### src/rtl/bound_flasher_fsm.sv
// Bound-flasher lamp sequencer: staged fill/drain of a 16-lamp bar with kickback
// on flag and a closing blink burst; every transition is gated by the step pulse.
module bound_flasher_fsm #(
    parameter int BLINK_PAIRS = 3
) (
    input  logic        clk,
    input  logic        rst,
    input  logic        tick,
    input  logic        flag,
    output logic [15:0] lamp,
    output logic        busy
);

    typedef enum logic [3:0] {
        S_IDLE  = 4'd0,
        S_UP1   = 4'd1,
        S_DN1   = 4'd2,
        S_UP2   = 4'd3,
        S_DN2   = 4'd4,
        S_UP3   = 4'd5,
        S_DN3   = 4'd6,
        S_BLINK = 4'd7
    } state_t;

    localparam logic [3:0] LAST_B = 4'(2 * BLINK_PAIRS);

    state_t      state_q, state_d;
    logic [4:0]  n_q, n_d;
    logic [3:0]  b_q, b_d;
    logic [15:0] lamp_q, lamp_d;
    logic        busy_q, busy_d;
    logic [3:0]  b_inc;
    logic [16:0] therm;

    always_ff @(posedge clk or posedge rst) begin
        if (rst) begin
            state_q <= S_IDLE;
            n_q     <= 5'd0;
            b_q     <= 4'd0;
            lamp_q  <= 16'h0000;
            busy_q  <= 1'b0;
        end else begin
            state_q <= state_d;
            n_q     <= n_d;
            b_q     <= b_d;
            lamp_q  <= lamp_d;
            busy_q  <= busy_d;
        end
    end

    always_comb begin
        state_d = state_q;
        n_d     = n_q;
        b_d     = b_q;
        b_inc   = b_q + 4'd1;
        case (state_q)
            S_IDLE: if (tick && flag) begin
                n_d     = 5'd1;
                state_d = S_UP1;
            end
            S_UP1: if (tick) begin
                n_d = n_q + 5'd1;
                if (n_d == 5'd6) state_d = S_DN1;
            end
            S_DN1: if (tick) begin
                n_d = n_q - 5'd1;
                if (n_d == 5'd0) state_d = S_UP2;
            end
            S_UP2: if (tick) begin
                // Kickback wins over the normal increment
                if (flag && n_q == 5'd6) begin
                    n_d     = 5'd5;
                    state_d = S_DN1;
                end else begin
                    n_d = n_q + 5'd1;
                    if (n_d == 5'd11) state_d = S_DN2;
                end
            end
            S_DN2: if (tick) begin
                n_d = n_q - 5'd1;
                if (n_d == 5'd5) state_d = S_UP3;
            end
            S_UP3: if (tick) begin
                if (flag && n_q == 5'd11) begin
                    n_d     = 5'd10;
                    state_d = S_DN2;
                end else begin
                    n_d = n_q + 5'd1;
                    if (n_d == 5'd16) state_d = S_DN3;
                end
            end
            S_DN3: if (tick) begin
                n_d = n_q - 5'd1;
                if (n_d == 5'd0) begin
                    b_d     = 4'd0;
                    state_d = S_BLINK;
                end
            end
            S_BLINK: if (tick) begin
                if (b_inc == LAST_B) begin
                    b_d     = 4'd0;
                    n_d     = 5'd0;
                    state_d = S_IDLE;
                end else begin
                    b_d = b_inc;
                end
            end
            default: begin
                // Illegal encodings recover without waiting for a step
                state_d = S_IDLE;
                n_d     = 5'd0;
                b_d     = 4'd0;
            end
        endcase

        therm  = (17'd1 << n_d) - 17'd1;
        lamp_d = (state_d == S_BLINK) ? {16{b_d[0]}} : therm[15:0];
        busy_d = (state_d != S_IDLE);
    end

    assign lamp = lamp_q;
    assign busy = busy_q;

endmodule

### config.mk
export PLATFORM = asap7
export DESIGN_NAME = bound_flasher_fsm
export DESIGN_NICKNAME = d
export VERILOG_FILES = /design/src/rtl/bound_flasher_fsm.sv
export SDC_FILE = /design/constraint.sdc
export NUM_CORES = 1
export LEC_CHECK = 0
export ABC_CLOCK_PERIOD_IN_PS = 1010
export BUFFER_PORTS_ARGS = -buffer_cell BUFx2_ASAP7_75t_R
export CAP_MARGIN = 20
export CORE_ASPECT_RATIO = 1.1
export CORE_MARGIN = 2
export CORE_UTILIZATION = 64
export CORNER = WC
export CTS_CLUSTER_SIZE = 40
export DETAILED_ROUTE_END_ITERATION = 12
export PLACE_DENSITY = 0.89
export SETUP_SLACK_MARGIN = 50.0
export SYNTH_ARGS = -nofsm -noshare
export SYNTH_HDL_FRONTEND = slang
export SYNTH_SLANG_ARGS = --single-unit
### constraint.sdc
# times in ps, capacitances in fF
create_clock -name clk -period 1010 [get_ports clk]
set_clock_uncertainty 15 [all_clocks]
set_input_delay 101 -clock clk [delete_from_list [all_inputs] [get_ports clk]]
set_output_delay 101 -clock clk [all_outputs]
set_load 5 [all_outputs]
### asap7_excerpts/config.mk
# Excerpt of asap7/config.mk
# The design's config.mk overrides what is set with ?=.
export DONT_USE_CELLS          = *x1p*_ASAP7* *xp*_ASAP7*
export DONT_USE_CELLS          += SDF* ICG*
export PLACE_DENSITY ?= 0.60
export MIN_ROUTING_LAYER       ?= M2
export MIN_CLK_ROUTING_LAYER   ?= M4
export MAX_ROUTING_LAYER       ?= M7
### asap7_excerpts/tech.lef
# Excerpt of asap7/lef/asap7_tech_1x_201209.lef
LAYER M1
  TYPE ROUTING ;
  DIRECTION VERTICAL ;
  PITCH 0.036 ;
  WIDTH 0.018 ;
END M1
LAYER M2
  TYPE ROUTING ;
  DIRECTION HORIZONTAL ;
  WIDTH 0.018 ;
  PITCH 0.045 0.036 ;
END M2
LAYER M3
  TYPE ROUTING ;
  DIRECTION VERTICAL ;
  PITCH 0.036 ;
  WIDTH 0.018 ;
END M3
LAYER M4
  TYPE ROUTING ;
  DIRECTION HORIZONTAL ;
  PITCH 0.048 ;
  WIDTH 0.024 ;
END M4
LAYER M5
  TYPE ROUTING ;
  DIRECTION VERTICAL ;
  PITCH 0.048 ;
  WIDTH 0.024 ;
END M5
LAYER M6
  TYPE ROUTING ;
  DIRECTION HORIZONTAL ;
  PITCH 0.064 ;
  WIDTH 0.032 ;
END M6
LAYER M7
  TYPE ROUTING ;
  DIRECTION VERTICAL ;
  PITCH 0.064 ;
  WIDTH 0.032 ;
  TYPE ROUTING ;
  DIRECTION VERTICAL ;
END M7
# Excerpt of asap7/lef/asap7sc7p5t_28_R_1x_220121a.lef
SITE asap7sc7p5t
  CLASS CORE ;
  SIZE 0.054 BY 0.270 ;
END asap7sc7p5t
### asap7_excerpts/setRC.tcl
# Excerpt of asap7/setRC.tcl
# kohm/um and fF/um, for estimates until the routed wires are extracted.
set_layer_rc -layer M2 -resistance 4.62311E-02 -capacitance 1.84542E-01
set_layer_rc -layer M3 -resistance 3.63251E-02 -capacitance 1.53955E-01
set_layer_rc -layer M4 -resistance 2.03083E-02 -capacitance 1.89434E-01
set_layer_rc -layer M5 -resistance 1.93005E-02 -capacitance 1.71593E-01
set_layer_rc -layer M6 -resistance 1.18619E-02 -capacitance 1.76146E-01
set_layer_rc -layer M7 -resistance 1.25311E-02 -capacitance 1.47030E-01
set_wire_rc -signal -resistance 3.23151E-02 -capacitance 1.73323E-01
set_wire_rc -clock -resistance 5.13971E-02 -capacitance 1.44549E-01
### asap7_excerpts/cells.lib
/* An excerpt, not the whole library; the values are those that the flow read. Cells: for some kinds
   of gate, the type with the most total area after synthesis of run 1. It also covers part of the
   worst setup path after synthesis of run 1. Delay tables are given for some arcs of that path, cut
   to the rows and columns near its slews and loads. Where several tables fit an arc's edges, the
   slowest sets its delay; tables that set no delay on this path are left out. All files have the
   units and conditions of the first. Everything else is left out. */
/* asap7/lib/NLDM/asap7sc7p5t_AO_RVT_SS_nldm_211120.lib.gz */
library (asap7sc7p5t_AO_RVT_SS_nldm_211120) {
  delay_model : table_lookup;
  capacitive_load_unit (1,ff);
  leakage_power_unit : "1pW";
  time_unit : "1ps";
  voltage_unit : "1V";
  nom_temperature : 100;
  nom_voltage : 0.63;
  operating_conditions (PVT_0P63V_100C) {
    process : 1;
    temperature : 100;
    voltage : 0.63;
  }
  lu_table_template (delay_template_7x7_x1) {
    variable_1 : input_net_transition;
    variable_2 : total_output_net_capacitance;
  }
  cell (AO21x1_ASAP7_75t_R) {
    area : 0.08748;
    leakage_power () {
      value : 1595.57;
    }
    pin (Y) {
      direction : output;
      function : "(A1 * A2) + (B)";
    }
    pin (A1) {
      direction : input;
      capacitance : 0.514506;
      rise_capacitance : 0.514506;
      fall_capacitance : 0.50706;
    }
    pin (A2) {
      direction : input;
      capacitance : 0.528252;
      rise_capacitance : 0.528014;
      fall_capacitance : 0.528252;
    }
    pin (B) {
      direction : input;
      capacitance : 0.529141;
      rise_capacitance : 0.525341;
      fall_capacitance : 0.529141;
    }
  }
  cell (AO21x2_ASAP7_75t_R) {
    area : 0.10206;
    pin (Y) {
      direction : output;
      function : "(A1 * A2) + (B)";
      timing () {
        related_pin : "B";
        timing_sense : positive_unate;
        timing_type : combinational;
        when : "(!A1 * A2)";
        cell_fall (delay_template_7x7_x1) {
          index_1 ("10, 20");
          index_2 ("1.44, 2.88");
          values ( \
            "39.7375, 45.0613", \
            "42.0918, 47.4237" \
          );
        }
      }
    }
    pin (A1) {
      direction : input;
      capacitance : 0.514953;
      rise_capacitance : 0.514953;
      fall_capacitance : 0.508024;
    }
    pin (A2) {
      direction : input;
      capacitance : 0.529686;
      rise_capacitance : 0.529686;
      fall_capacitance : 0.529582;
    }
    pin (B) {
      direction : input;
      capacitance : 0.530288;
      rise_capacitance : 0.526534;
      fall_capacitance : 0.530288;
    }
  }
}
/* asap7/lib/NLDM/asap7sc7p5t_INVBUF_RVT_SS_nldm_220122.lib.gz */
library (asap7sc7p5t_INVBUF_RVT_SS_nldm_211120) {
  lu_table_template (delay_template_7x7_x1) {
    variable_1 : input_net_transition;
    variable_2 : total_output_net_capacitance;
  }
  cell (BUFx3_ASAP7_75t_R) {
    area : 0.08748;
    pin (Y) {
      direction : output;
      function : "A";
      timing () {
        related_pin : "A";
        timing_sense : positive_unate;
        timing_type : combinational;
        cell_fall (delay_template_7x7_x1) {
          index_1 ("20, 40, 80");
          index_2 ("5.76, 11.52");
          values ( \
            "39.1304, 49.1311", \
            "46.0787, 56.0753", \
            "57.2445, 67.4644" \
          );
        }
      }
    }
    pin (A) {
      direction : input;
      capacitance : 0.587707;
      rise_capacitance : 0.587656;
      fall_capacitance : 0.587707;
    }
  }
  cell (INVx1_ASAP7_75t_R) {
    area : 0.04374;
    leakage_power () {
      value : 707.158;
    }
    pin (Y) {
      direction : output;
      function : "!A";
    }
    pin (A) {
      direction : input;
      capacitance : 0.578766;
      rise_capacitance : 0.578766;
      fall_capacitance : 0.578112;
    }
  }
}
/* asap7/lib/NLDM/asap7sc7p5t_OA_RVT_SS_nldm_211120.lib.gz */
library (asap7sc7p5t_OA_RVT_SS_nldm_211120) {
  lu_table_template (delay_template_7x7_x1) {
    variable_1 : input_net_transition;
    variable_2 : total_output_net_capacitance;
  }
  cell (OA21x2_ASAP7_75t_R) {
    area : 0.10206;
    leakage_power () {
      value : 2495.68;
    }
    pin (Y) {
      direction : output;
      function : "(A1 * B) + (A2 * B)";
      timing () {
        related_pin : "A2";
        timing_sense : positive_unate;
        timing_type : combinational;
        cell_fall (delay_template_7x7_x1) {
          index_1 ("40, 80");
          index_2 ("1.44, 2.88");
          values ( \
            "46.4492, 51.7218", \
            "56.8295, 62.3002" \
          );
        }
      }
    }
    pin (A1) {
      direction : input;
      capacitance : 0.513005;
      rise_capacitance : 0.508331;
      fall_capacitance : 0.513005;
    }
    pin (A2) {
      direction : input;
      capacitance : 0.542924;
      rise_capacitance : 0.542924;
      fall_capacitance : 0.542145;
    }
    pin (B) {
      direction : input;
      capacitance : 0.531608;
      rise_capacitance : 0.531608;
      fall_capacitance : 0.525547;
    }
  }
}
/* asap7/lib/NLDM/asap7sc7p5t_SEQ_RVT_SS_nldm_220123.lib */
library (asap7sc7p5t_SEQ_RVT_SS_nldm_220123) {
  lu_table_template (delay_template_7x7) {
    variable_1 : input_net_transition;
    variable_2 : total_output_net_capacitance;
  }
  cell (DFFASRHQNx1_ASAP7_75t_R) {
    area : 0.37908;
    leakage_power () {
      value : 4004.39;
    }
    pin (QN) {
      direction : output;
      function : "IQN";
      timing () {
        related_pin : "CLK";
        timing_sense : non_unate;
        timing_type : rising_edge;
        cell_fall (delay_template_7x7) {
          index_1 ("5, 10");
          index_2 ("0.72, 1.44, 2.88");
          values ( \
            "80.3453, 89.6984, 103.894", \
            "82.1774, 91.5516, 105.75" \
          );
        }
      }
    }
    pin (CLK) {
      direction : input;
      capacitance : 0.433982;
      rise_capacitance : 0.433982;
      fall_capacitance : 0.433396;
    }
    pin (D) {
      direction : input;
      capacitance : 0.527811;
      rise_capacitance : 0.527811;
      fall_capacitance : 0.521693;
    }
    pin (RESETN) {
      direction : input;
      capacitance : 0.704025;
      rise_capacitance : 0.704025;
      fall_capacitance : 0.701066;
    }
    pin (SETN) {
      direction : input;
      capacitance : 1.02641;
      rise_capacitance : 1.02641;
      fall_capacitance : 1.0259;
    }
    ff (IQN,IQNN) {
      clear : "!SETN";
      clocked_on : "CLK";
      next_state : "!D";
      preset : "!RESETN";
    }
  }
}
/* asap7/lib/NLDM/asap7sc7p5t_SIMPLE_RVT_SS_nldm_211120.lib.gz */
library (asap7sc7p5t_SIMPLE_RVT_SS_nldm_211120) {
  lu_table_template (delay_template_7x7_x1) {
    variable_1 : input_net_transition;
    variable_2 : total_output_net_capacitance;
  }
  cell (OR4x1_ASAP7_75t_R) {
    area : 0.10206;
    pin (Y) {
      direction : output;
      function : "(A) + (B) + (C) + (D)";
      timing () {
        related_pin : "C";
        timing_sense : positive_unate;
        timing_type : combinational;
        cell_fall (delay_template_7x7_x1) {
          index_1 ("10, 20");
          index_2 ("1.44, 2.88, 5.76");
          values ( \
            "63.1459, 73.2411, 89.9646", \
            "65.0076, 75.1061, 91.827" \
          );
        }
      }
    }
    pin (A) {
      direction : input;
      capacitance : 0.553988;
      rise_capacitance : 0.553988;
      fall_capacitance : 0.55117;
    }
    pin (B) {
      direction : input;
      capacitance : 0.50988;
      rise_capacitance : 0.503481;
      fall_capacitance : 0.50988;
    }
    pin (C) {
      direction : input;
      capacitance : 0.505853;
      rise_capacitance : 0.497947;
      fall_capacitance : 0.505853;
    }
    pin (D) {
      direction : input;
      capacitance : 0.524946;
      rise_capacitance : 0.515291;
      fall_capacitance : 0.524946;
    }
  }
}
==> After elaboration in Yosys (flattened, before gate mapping) <==
Cells that the tools add are included.
{ "word_totals": {"mem_count": 0, "mem_bits_rw": 0, "mem_bits_ro": 0, "reg_bits": 30, "latch_bits": 0, "elab_cells": 73} }
{ "op_classes": {"order_cmp": 0, "eq_ne": 18, "n_reduce_logical": 9, "multipliers": 0, "n_bitwise": 1, "muxes": 34, "n_addsub": 4, "shifts": 1, "div": 0} }
{ "ops": {"columns": ["op", "n"], "rows": [
  ["4-bit two-way mux", 21],
  ["5-bit two-way mux", 9],
  ["4-bit case mux with 8 select lines", 1],
  ["5-bit case mux with 6 select lines", 1],
  ["4-bit by 3-bit equality test with 1-bit output (second input constant)", 6],
  ["16-bit two-way mux", 1],
  ["1-bit by 5-bit << shifter with 16-bit output (first input constant)", 1],
  ["16-bit by 1-bit subtractor with 16-bit output (second input constant)", 1],
  ["5-bit by 3-bit equality test with 1-bit output (second input constant)", 3],
  ["4-bit case mux with 3 select lines", 1],
  ["5-bit by 4-bit equality test with 1-bit output (second input constant)", 2],
  ["4-bit by 2-bit equality test with 1-bit output (second input constant)", 2],
  ["2-bit inequality test (second input constant)", 3],
  ["6-bit OR reduction", 1],
  ["5-bit by 1-bit adder with 5-bit output (second input constant)", 1],
  ["5-bit equality test (second input constant)", 1],
  ["5-bit logical NOT", 1],
  ["5-bit by 1-bit subtractor with 5-bit output (second input constant)", 1],
  ["4-bit by 1-bit adder with 4-bit output (second input constant)", 1],
  ["4-bit by 1-bit equality test with 1-bit output (second input constant)", 1],
  ["4-bit logical NOT", 1],
  ["4-bit AND reduction", 1],
  ["4-bit nonzero test", 1],
  ["1-bit logical AND", 3],
  ["other kinds (2)", 2]
]} }

==> Longest topological paths before layout <==
Gate-level depths: netlist of run 1.
{ "logic_depth": {"word_depth": 8, "mapped_depth": 10} }

==> Worst setup path before layout of run 1 <==
Ideal clock, no wire load.
{ "synth_timing": {"path_kind": "register to register", "from": "reg n_q[1]", "to": "reg lamp_q[1] (netlist: lamp[1])", "setup_slack_ps": 448.3, "period_less_slack_ps": 561.7, "required_time_ps": 982.9, "n_path_buf": 3, "stages_incl_launch_ff": 10, "setup_time_ps": 12.1, "t_arrival_ps": 534.6, "cell_sequence": "DFFASRHQNx1 -> BUFx3 -> OR5x1 -> AO21x1 -> AO221x1 -> BUFx6f -> OR4x1 -> OA21x2 -> BUFx6f -> AO21x2"} }
{ "synth_between": {"elab_chain_cells": 8} }
{ "synth_lines": {"columns": ["item", "line_no", "source"], "rows": [
  ["start: declaration", "28", "logic [4:0] n_q, n_d;"],
  ["start signal: assignment", "44", "n_q <= n_d;"],
  ["branches (longest 4 deep; another with 5-bit by 1-bit adder with 5-bit output)", null, null],
  ["5-bit case mux with 6 select lines *", "56", "case (state_q)"],
  ["named net n_d[4]", "28", null],
  ["1-bit by 5-bit << shifter with 16-bit output *", "116", "therm = (17'd1 << n_d) - 17'd1;"],
  ["16-bit by 1-bit subtractor with 16-bit output *", "116", null],
  ["16-bit two-way mux *", "117", "lamp_d = (state_d == S_BLINK) ? {16{b_d[0]}} : therm[15:0];"],
  ["named net lamp_d[1]", "30", "logic [15:0] lamp_q, lamp_d;"],
  ["end signal: assignment", "46", "lamp_q <= lamp_d;"],
  ["end: declaration", "30", null]
]} }
Mark *: on every way through the listed nets, which the timed path passes. The select of a mux whose other input is x is not followed.
A chain may end at the register's enable or synchronous reset.

==> Final worst setup path of run 1 <==
{ "layout_timing": {"from": "reg state_q[0]", "to": "reg lamp_q[11] (netlist: lamp[11])"} }
{ "layout_between": {"elab_chain_cells": 6} }
{ "layout_lines": {"columns": ["item", "line_no", "source"], "rows": [
  ["start: declaration", "27", "state_t state_q, state_d;"],
  ["start signal: assignment", "43", "state_q <= state_d;"],
  ["4-bit by 3-bit equality test with 1-bit output (tied with other cells)", "56", null],
  ["3-bit OR reduction (no line) (tied with other cells)", null, null],
  ["5-bit case mux with 6 select lines (tied with other cells)", "56", null],
  ["1-bit by 5-bit << shifter with 16-bit output or 4-bit case mux with 8 select lines (tied branches)", "116, 56", null],
  ["16-bit by 1-bit subtractor with 16-bit output or 4-bit by 3-bit equality test with 1-bit output (tied branches)", "116, 117", null],
  ["16-bit two-way mux *", "117", null],
  ["named net lamp_d[11]", "30", null]
]} }
Mark *: on every way through the listed nets, which the timed path passes. The rest lies on a longest branch.

==> Use of the excerpt's cells after synthesis of run 1 <==
{ "synth_cells_by_type": {"columns": ["lib_cell", "n", "area_um2"], "rows": [
  ["DFFASRHQNx1", 29, 10.993],
  ["OA21x2", 16, 1.633],
  ["INVx1", 33, 1.443],
  ["AO21x1", 13, 1.137],
  ["OR4x1", 9, 0.919],
  ["AO21x2", 3, 0.306],
  ["BUFx3", 3, 0.262],
  ["types not in the excerpt (24)", 109, 11.139],
  ["total", 215, 27.833]
]} }

==> Worst setup path after synthesis of run 1, arc by arc <==
Ideal clock, no wire load.
{ "synth_launch": {"path_kind": "register to register", "launch_clk_at_ps": 0.0} }
{ "synth_path_arcs": {"columns": ["lib_cell", "arc", "edge_in_out", "input_slew_ps", "fanout", "load_cap_fF", "cell_delay_ps"], "rows": [
  ["DFFASRHQNx1", "CLK->QN", "rise->fall", 0.0, 4, 2.80, 101.2],
  ["BUFx3", "A->Y", "fall->fall", 59.3, 10, 6.85, 53.4],
  ["OR5x1", "B->Y", "fall->fall", 31.1, 4, 2.39, 82.6],
  ["AO21x1", "A2->Y", "fall->fall", 43.9, 2, 0.99, 40.9],
  ["AO221x1", "B1->Y", "fall->fall", 18.4, 1, 1.12, 47.4],
  ["BUFx6f", "A->Y", "fall->fall", 23.2, 4, 2.01, 28.9],
  ["OR4x1", "C->Y", "fall->fall", 11.0, 5, 2.57, 71.3],
  ["OA21x2", "A2->Y", "fall->fall", 41.2, 1, 1.12, 45.6],
  ["BUFx6f", "A->Y", "fall->fall", 16.6, 4, 2.11, 26.7],
  ["AO21x2", "B->Y", "fall->fall", 11.0, 1, 0.52, 36.6]
]} }
{ "synth_path_end": {"t_arrival_ps": 534.6, "required_time_ps": 982.9, "setup_slack_ps": 448.3} }

==> flow_summary.toml, run 1 <==
[synthesis]
synth_fa_ha_area_share_pct = 0
dominantRegCellSynth = "DFFASRHQNx1_ASAP7_75t_R"
synth.top_cell.area_share_pct = 39.5
yosysMostFrequentCell = "INVx1_ASAP7_75t_R"
yosys.area_share.xor_xnor_pct = 4.03
synthesis.instances = 215
synthSimpleGateAreaFrac_pct = 26.3
synth.distinct_cells = 31
cell_types_with_the_largest_area_share_after_synthesis = "DFFASRHQNx1_ASAP7_75t_R (39%), OA21x2_ASAP7_75t_R (5.9%), INVx1_ASAP7_75t_R (5.2%)"
synth-compound-area-share_pct = 18.9
syn-cell-area_sq_um = 27.8
asyncSetResetFlopFracSynth_pct = 100
share_of_the_yosys_chip_area_belonging_to_registers_pct = 39.5
synth_comb_area_leader = "simple AND/OR/NAND/NOR gates"
synth_commonest_cells = "INVx1_ASAP7_75t_R (33), DFFASRHQNx1_ASAP7_75t_R (29), OA21x2_ASAP7_75t_R (16)"
syn_avg_cell_area_sq_um = 0.129
ys_ff_latch = 29
synth.largest_area_cell = "DFFASRHQNx1_ASAP7_75t_R"
yosys_warnings = 1

[sta]
setup_violations = 0
fin_crit_sh_pct = 61.7
min_period_ps = 623
worst_setup_margin_ps = 387
relSlewSlack_pct = 33.8
worst-slew-pin-transition_ps = 212
max_freq_mhz = 1600
rsz_0062_raised_after_global_routing = "false"
finalHoldViolations = 0
setup-tns-final_ps = 0
worst_hold_slack_across_all_endpoints_ps = 76.5
maxSlewViolCount = 0

[clock_network]
cts_tree = "done"
clock_tree.root_cell = "BUFx2_ASAP7_75t_R"
hold_buffers = 0
cts_setup_buffers = 0
cts_inserted_buffers = 5
numClockSinks = 29
htree_levels = 2
post_cts_resized = 0
worst_setup_hold_path_clk_slew_ps = 39
clock_path_buffers = 2
worst_skew_pair.late_latency_ps = 72

[setup_path]
cp-start-kind = "flip-flop"
crit_fanout = 18
setup.worst_path.class = "reg -> reg"
cp_common_cell = "AND2x2_ASAP7_75t_R"
slowest_delay_ps = 180
slowest_stage = "DFFASRHQNx1_ASAP7_75t_R"
top_cell_family_by_delay_on_the_critical_path = "simple AND/OR/NAND/NOR gates"
arrival_ps = 676
required_ps = 1062
setup.worst_path.end_class = "flip-flop"
critical_path.n_buffers_inverters = 1
path_cells = "INVx1 -> OR5x1 -> OR4x1 -> OA21x2 -> OR2x2 -> AND2x2 -> AND2x2"

[detailed_routing]
antenna_left = 0
dr.pass1.iters = 4
detail_route.vias_per_cell = 6.67
drcViolationCount = 0
drt_wl_total_um = 492
dr_total_vias = 2028
wl_per_cell_um = 1.62
starting_drt_drc_count = 55

[floorplan]
start_util_pct = 66.4
design.die.area_sq_um = 112
io_pins = 21
chipHeight_um = 10.9
fp.coreArea_sq_um = 41.9
die-width_um = 10.3
placementRows = 25

[worst_hold_path]
timing.hold.worst.class = "in -> async"

[layout]
multiInputGateArea_sq_um = 13.7
ff_latch_area_sq_um = 11.0
diodes_inserted = 0
final_layout_size_suffix_gt1_share_pct = 28.0
layout.nets = 258
layout.core_utilization_pct = 74.2
filler_cell_count = 200
area.growth.synth_to_final_pct = 11.7

[power_and_ir_drop]
comb_power_share_pct = 58.2
power_report.internal_total_mw = 0.0996
total_switching_power_mw = 0.0757
total_leakage_power_nw = 292
power.density_cell_area_nw_per_um2 = 5650
power_mw = 0.176
seq_power_share_pct = 33.1
p_sw_share_pct = 43.1
peakVddDrop_v = 0.00130
p_clk_share_pct = 8.7

[placed_design]
routability_cong = 0.520
port_buffers = 20
dpl_ws_ps = 398
place.detailed.hpwl_um = 377

[global_routing]
grt_pass1_wl_um = 817
grt_pass1_vias = 1764
track_usage_pct = 5.44
global_route.overflow_total = 0
pin_count_of_the_biggest_net_entering_global_routing = 30

[run_status]
run_status = "finished clean"

[flow_run]
timing.max_cap.violations = 0
[area by class of cell]
cell class,instances,share of cell area [%]
clock buffer,7,1.97
tie,29,4.08
multi-input combinational,134,44.1
timing repair buffer,21,4.92
sequential,29,35.4
inverter,34,4.88
tap,50,4.69
[worst register-to-register path: stages, from the launching register on]
cell                     delay, ps
DFFASRHQNx1_ASAP7_75t_R        180
INVx1_ASAP7_75t_R               80
OR5x1_ASAP7_75t_R               93
OR4x1_ASAP7_75t_R               75
OA21x2_ASAP7_75t_R              43
OR2x2_ASAP7_75t_R               49
AND2x2_ASAP7_75t_R              47
AND2x2_ASAP7_75t_R              37
[metrics by stage]
stage                     instance area (sq um)  instances
final                                      31.1        304
after global routing                       31.1        304
after CTS                                  31.1        304
after detailed placement                   30.5        297
after global placement                     30.5        297
after floorplan                            29.1        243
[registers in the layout (all words and copies together) (netlist names)]
| name | count |
|---|---|
| b_q | 4 |
| busy | 1 |
| lamp | 16 |
| n_q | 5 |
| state_q | 3 |
[cell usage in the layout (no fill, tap or decap), types with 3 or more instances in the layout]
cell type                count
OA21x2_ASAP7_75t_R          16
AND2x2_ASAP7_75t_R           7
AO21x2_ASAP7_75t_R           3
AOI21x1_ASAP7_75t_R          4
OAI21x1_ASAP7_75t_R          5
OR2x2_ASAP7_75t_R            5
AND5x1_ASAP7_75t_R           3
OA211x2_ASAP7_75t_R          3
AND4x1_ASAP7_75t_R           7
XNOR2x2_ASAP7_75t_R          6
INVx1_ASAP7_75t_R           33
OR4x1_ASAP7_75t_R            9
AO21x1_ASAP7_75t_R          13
DFFASRHQNx1_ASAP7_75t_R     29
AND3x1_ASAP7_75t_R          11
OR3x1_ASAP7_75t_R           13
NAND2x1_ASAP7_75t_R          9
BUFx2_ASAP7_75t_R           27
AO32x1_ASAP7_75t_R           3
TIEHIx1_ASAP7_75t_R         29
NOR2x1_ASAP7_75t_R           8
[kinds of logic (layout without fill, tap and decap cells)]
kind of cell / Yosys count / in the layout
xor+xnor: 7 / 7
other cells: 1 / 29
flops: 29 / 29
buf+inv: 51 / 62
compound gates: 50 / 50
simple gates: 77 / 77
[power by group through the flow]
| stage | Clock [mW] | Sequential, mW | Combinational, mW |
|---|---|---|---|
| detailed placement | 0 | 0.0587 | 0.101 |
| CTS | 0.0155 | 0.0578 | 0.102 |
| floorplan | 0 | 0.0476 | 0.106 |
| global placement | 0 | 0.0584 | 0.101 |
| finish | 0.0153 | 0.0581 | 0.102 |
| global route | 0.0167 | 0.0588 | 0.107 |
[final timing paths]
kind                                      start                 end  slack, ps  cells after the start
max                        state_q[0]$_DFF_PP0_  lamp[11]$_DFF_PP0_        387                      7
min                                         rst   lamp[0]$_DFF_PP0_         77                      3
max reg2reg                state_q[0]$_DFF_PP0_  lamp[11]$_DFF_PP0_        387                      7
min reg2reg                  b_q[1]$_DFFE_PP0P_  b_q[1]$_DFFE_PP0P_         92                      1
max in group asynchronous                   rst    b_q[0]$_DFF_PP0_        853                      3
min in group clk             b_q[1]$_DFFE_PP0P_  b_q[1]$_DFFE_PP0P_         92                      1
[per-layer routing]
metal / GRT usage, % / vias up / routed length (um)
M4: 1.79 / 24 / 60
M3: 10.6 / 165 / 244
M1: - / 779 / -
M6: 0 / 0 / 0
M5: 1.63 / 0 / 12
M2: 12.3 / 1060 / 174
M7: 0 / - / 0
No activity file was read; power rests on OpenSTA's default activity.
==> run 2, diff against run 1 <==
- ABC_CLOCK_PERIOD_IN_PS: 1010 -> 625
- CORE_UTILIZATION: 64 -> 59
- PLACE_DENSITY: 0.89 -> 0.83
- clock period: 1010 -> 625 ps (I/O delays scaled with it)
==> flow_summary.toml, run 2 (same netlist as run 1, synthesis figures left out) <==
[run_status]
run_status = "finished clean"

[layout]
leading_cell_type_in_the_layout_fill_and_taps_excluded = "BUFx2_ASAP7_75t_R"
diodes_inserted = 0
final_layout_size_suffix_gt1_share_pct = 31.7
area.growth.synth_to_final_pct = 16.2
largest_register_ff_count = 16
filler_cell_count = 263
layout.core_utilization_pct = 71.1
layout.nets = 271
most_frequent_cells_in_the_layout = "BUFx2_ASAP7_75t_R (37), INVx1_ASAP7_75t_R (33), DFFASRHQNx1_ASAP7_75t_R (29), TIEHIx1_ASAP7_75t_R (29), OA21x2_ASAP7_75t_R (16)"

[worst_hold_path]
timing.hold.worst.class = "in -> async"

[detailed_routing]
drt_wl_total_um = 521
dr_total_vias = 2064
starting_drt_drc_count = 54
wl_per_cell_um = 1.63
dr.pass1.iters = 3
drcViolationCount = 0
detail_route.vias_per_cell = 6.45
antenna_left = 0

[sta]
worst_setup_margin_ps = 62.6
relSlewSlack_pct = 41.4
finalHoldViolations = 0
worst-slew-pin-transition_ps = 187
min_period_ps = 562
setup-tns-final_ps = 0
max_freq_mhz = 1780
setup_violations = 0
fin_crit_sh_pct = 90.0
worst_hold_slack_across_all_endpoints_ps = 31.4
maxSlewViolCount = 0
rsz_0062_raised_after_global_routing = "false"

[clock_network]
worst_setup_hold_path_clk_slew_ps = 46
cts_inserted_buffers = 5
clock_tree.root_cell = "BUFx2_ASAP7_75t_R"
post_cts_resized = 0
htree_levels = 2
hold_buffers = 0
numClockSinks = 29
cts_setup_buffers = 0
worst_skew_pair.late_latency_ps = 77
cts_tree = "done"
clock_path_buffers = 2

[setup_path]
setup.worst_path.end_class = "flip-flop"
cp_common_cell = "AND3x1_ASAP7_75t_R"
cp-start-kind = "flip-flop"
critical_path.reg2reg.endpoint = "lamp[14]$_DFF_PP0_"
slowest_delay_ps = 135
required_ps = 658
rrSetupSlack_ps = 63
arrival_ps = 596
slowest_stage = "DFFASRHQNx1_ASAP7_75t_R"
rr_startpoint = "state_q[0]$_DFF_PP0_"
crit_fanout = 13
path_cells = "BUFx6f -> AND3x1 -> OR3x1 -> OA211x2 -> AO21x1 -> NAND2x1 -> AND3x1 -> OA21x2"
setup.worst_path.class = "reg -> reg"
r2r_cells = 8

[placed_design]
routability_cong = 0.521
place.detailed.hpwl_um = 400
dpl_ws_ps = 67.2
port_buffers = 20

[floorplan]
design.die.area_sq_um = 118
io_pins = 21
start_util_pct = 61.2
die-width_um = 10.5
placementRows = 26
fp.coreArea_sq_um = 45.5
chipHeight_um = 11.2

[global_routing]
grt_pass1_wl_um = 865
global_route.overflow_total = 0
pin_count_of_the_biggest_net_entering_global_routing = 30
grt_pass1_vias = 1865
track_usage_pct = 5.56

[power_and_ir_drop]
power.density_cell_area_nw_per_um2 = 9160
total_leakage_power_nw = 312
p_sw_share_pct = 43.1
total_switching_power_mw = 0.128
power_mw = 0.296
p_clk_share_pct = 9.5
seq_power_share_pct = 27.6
power_report.internal_total_mw = 0.168
comb_power_share_pct = 62.9
peakVddDrop_v = 0.00184

[flow_run]
timing.max_cap.violations = 0
run 2: cell count changes in the layout (fill, tap and decap cells not counted), sizes merged:
| cell | delta |
|---|---|
| BUF | +12 |
| INV | +2 |
run 2: per-stage QoR:
stage          instances  instance area [sq um]
3_5_place_dp         308                   31.3
5_1_grt              320                   32.3
4_1_cts              316                   32.0
6_report             320                   32.3
2_1_floorplan        243                   29.1
3_3_place_gp         308                   31.3
run 2: layer usage:
| layer | global-route usage [%] | routed length, um | vias to the layer above | part of all wire, % |
|---|---|---|---|---|
| M1 | - | - | 806 | - |
| M2 | 12.1 | 174 | 1107 | 33 |
| M3 | 11.7 | 279 | 138 | 54 |
| M4 | 1.44 | 54 | 13 | 10 |
| M5 | 1.55 | 12 | 0 | 2.3 |
| M6 | 0 | 0 | 0 | 0 |
| M7 | 0 | 0 | - | 0 |
run 2: worst max-delay path by stage:
stage,from,to,slack (ps)
3_5_place_dp,n_q[2]$_DFF_PP0_,lamp[1]$_DFF_PP0_,67
5_1_grt,state_q[0]$_DFF_PP0_,lamp[6]$_DFF_PP0_,52
2_1_floorplan,n_q[1]$_DFF_PP0_,lamp[1]$_DFF_PP0_,63
3_3_place_gp,n_q[2]$_DFF_PP0_,lamp[1]$_DFF_PP0_,67
6_report,state_q[0]$_DFF_PP0_,lamp[14]$_DFF_PP0_,63
4_1_cts,n_q[2]$_DFF_PP0_,lamp[1]$_DFF_PP0_,54
run 2: power by group through the flow:
| stage | clock [mW] | sequential (mW) | combinational, mW |
|---|---|---|---|
| finish | 0.0282 | 0.0816 | 0.186 |
| global route | 0.0301 | 0.0828 | 0.195 |
| CTS | 0.0285 | 0.0832 | 0.181 |
| detailed placement | 0 | 0.0844 | 0.180 |
| global placement | 0 | 0.0841 | 0.179 |
| floorplan | 0 | 0.0769 | 0.171 |
run 2: final cells by class:
class,count,area [sq um],area share [%]
Tie cell,29,1.27,3.92
Sequential cell,29,11.0,34.0
Tap cell,52,1.52,4.69
Timing Repair Buffer,34,2.62,8.12
Clock buffer,6,0.569,1.76
Inverter,34,1.52,4.69
Clock inverter,2,0.146,0.451
Multi-Input combinational cell,134,13.7,42.4
run 2: worst max-delay path: cells and delay by family, from the launching register on:
family,cells,cell delay (ps)
AOI/OAI and AO/OA,3,139
buffers and inverters,1,54
DFF,1,135
and+or+nand+nor,4,191
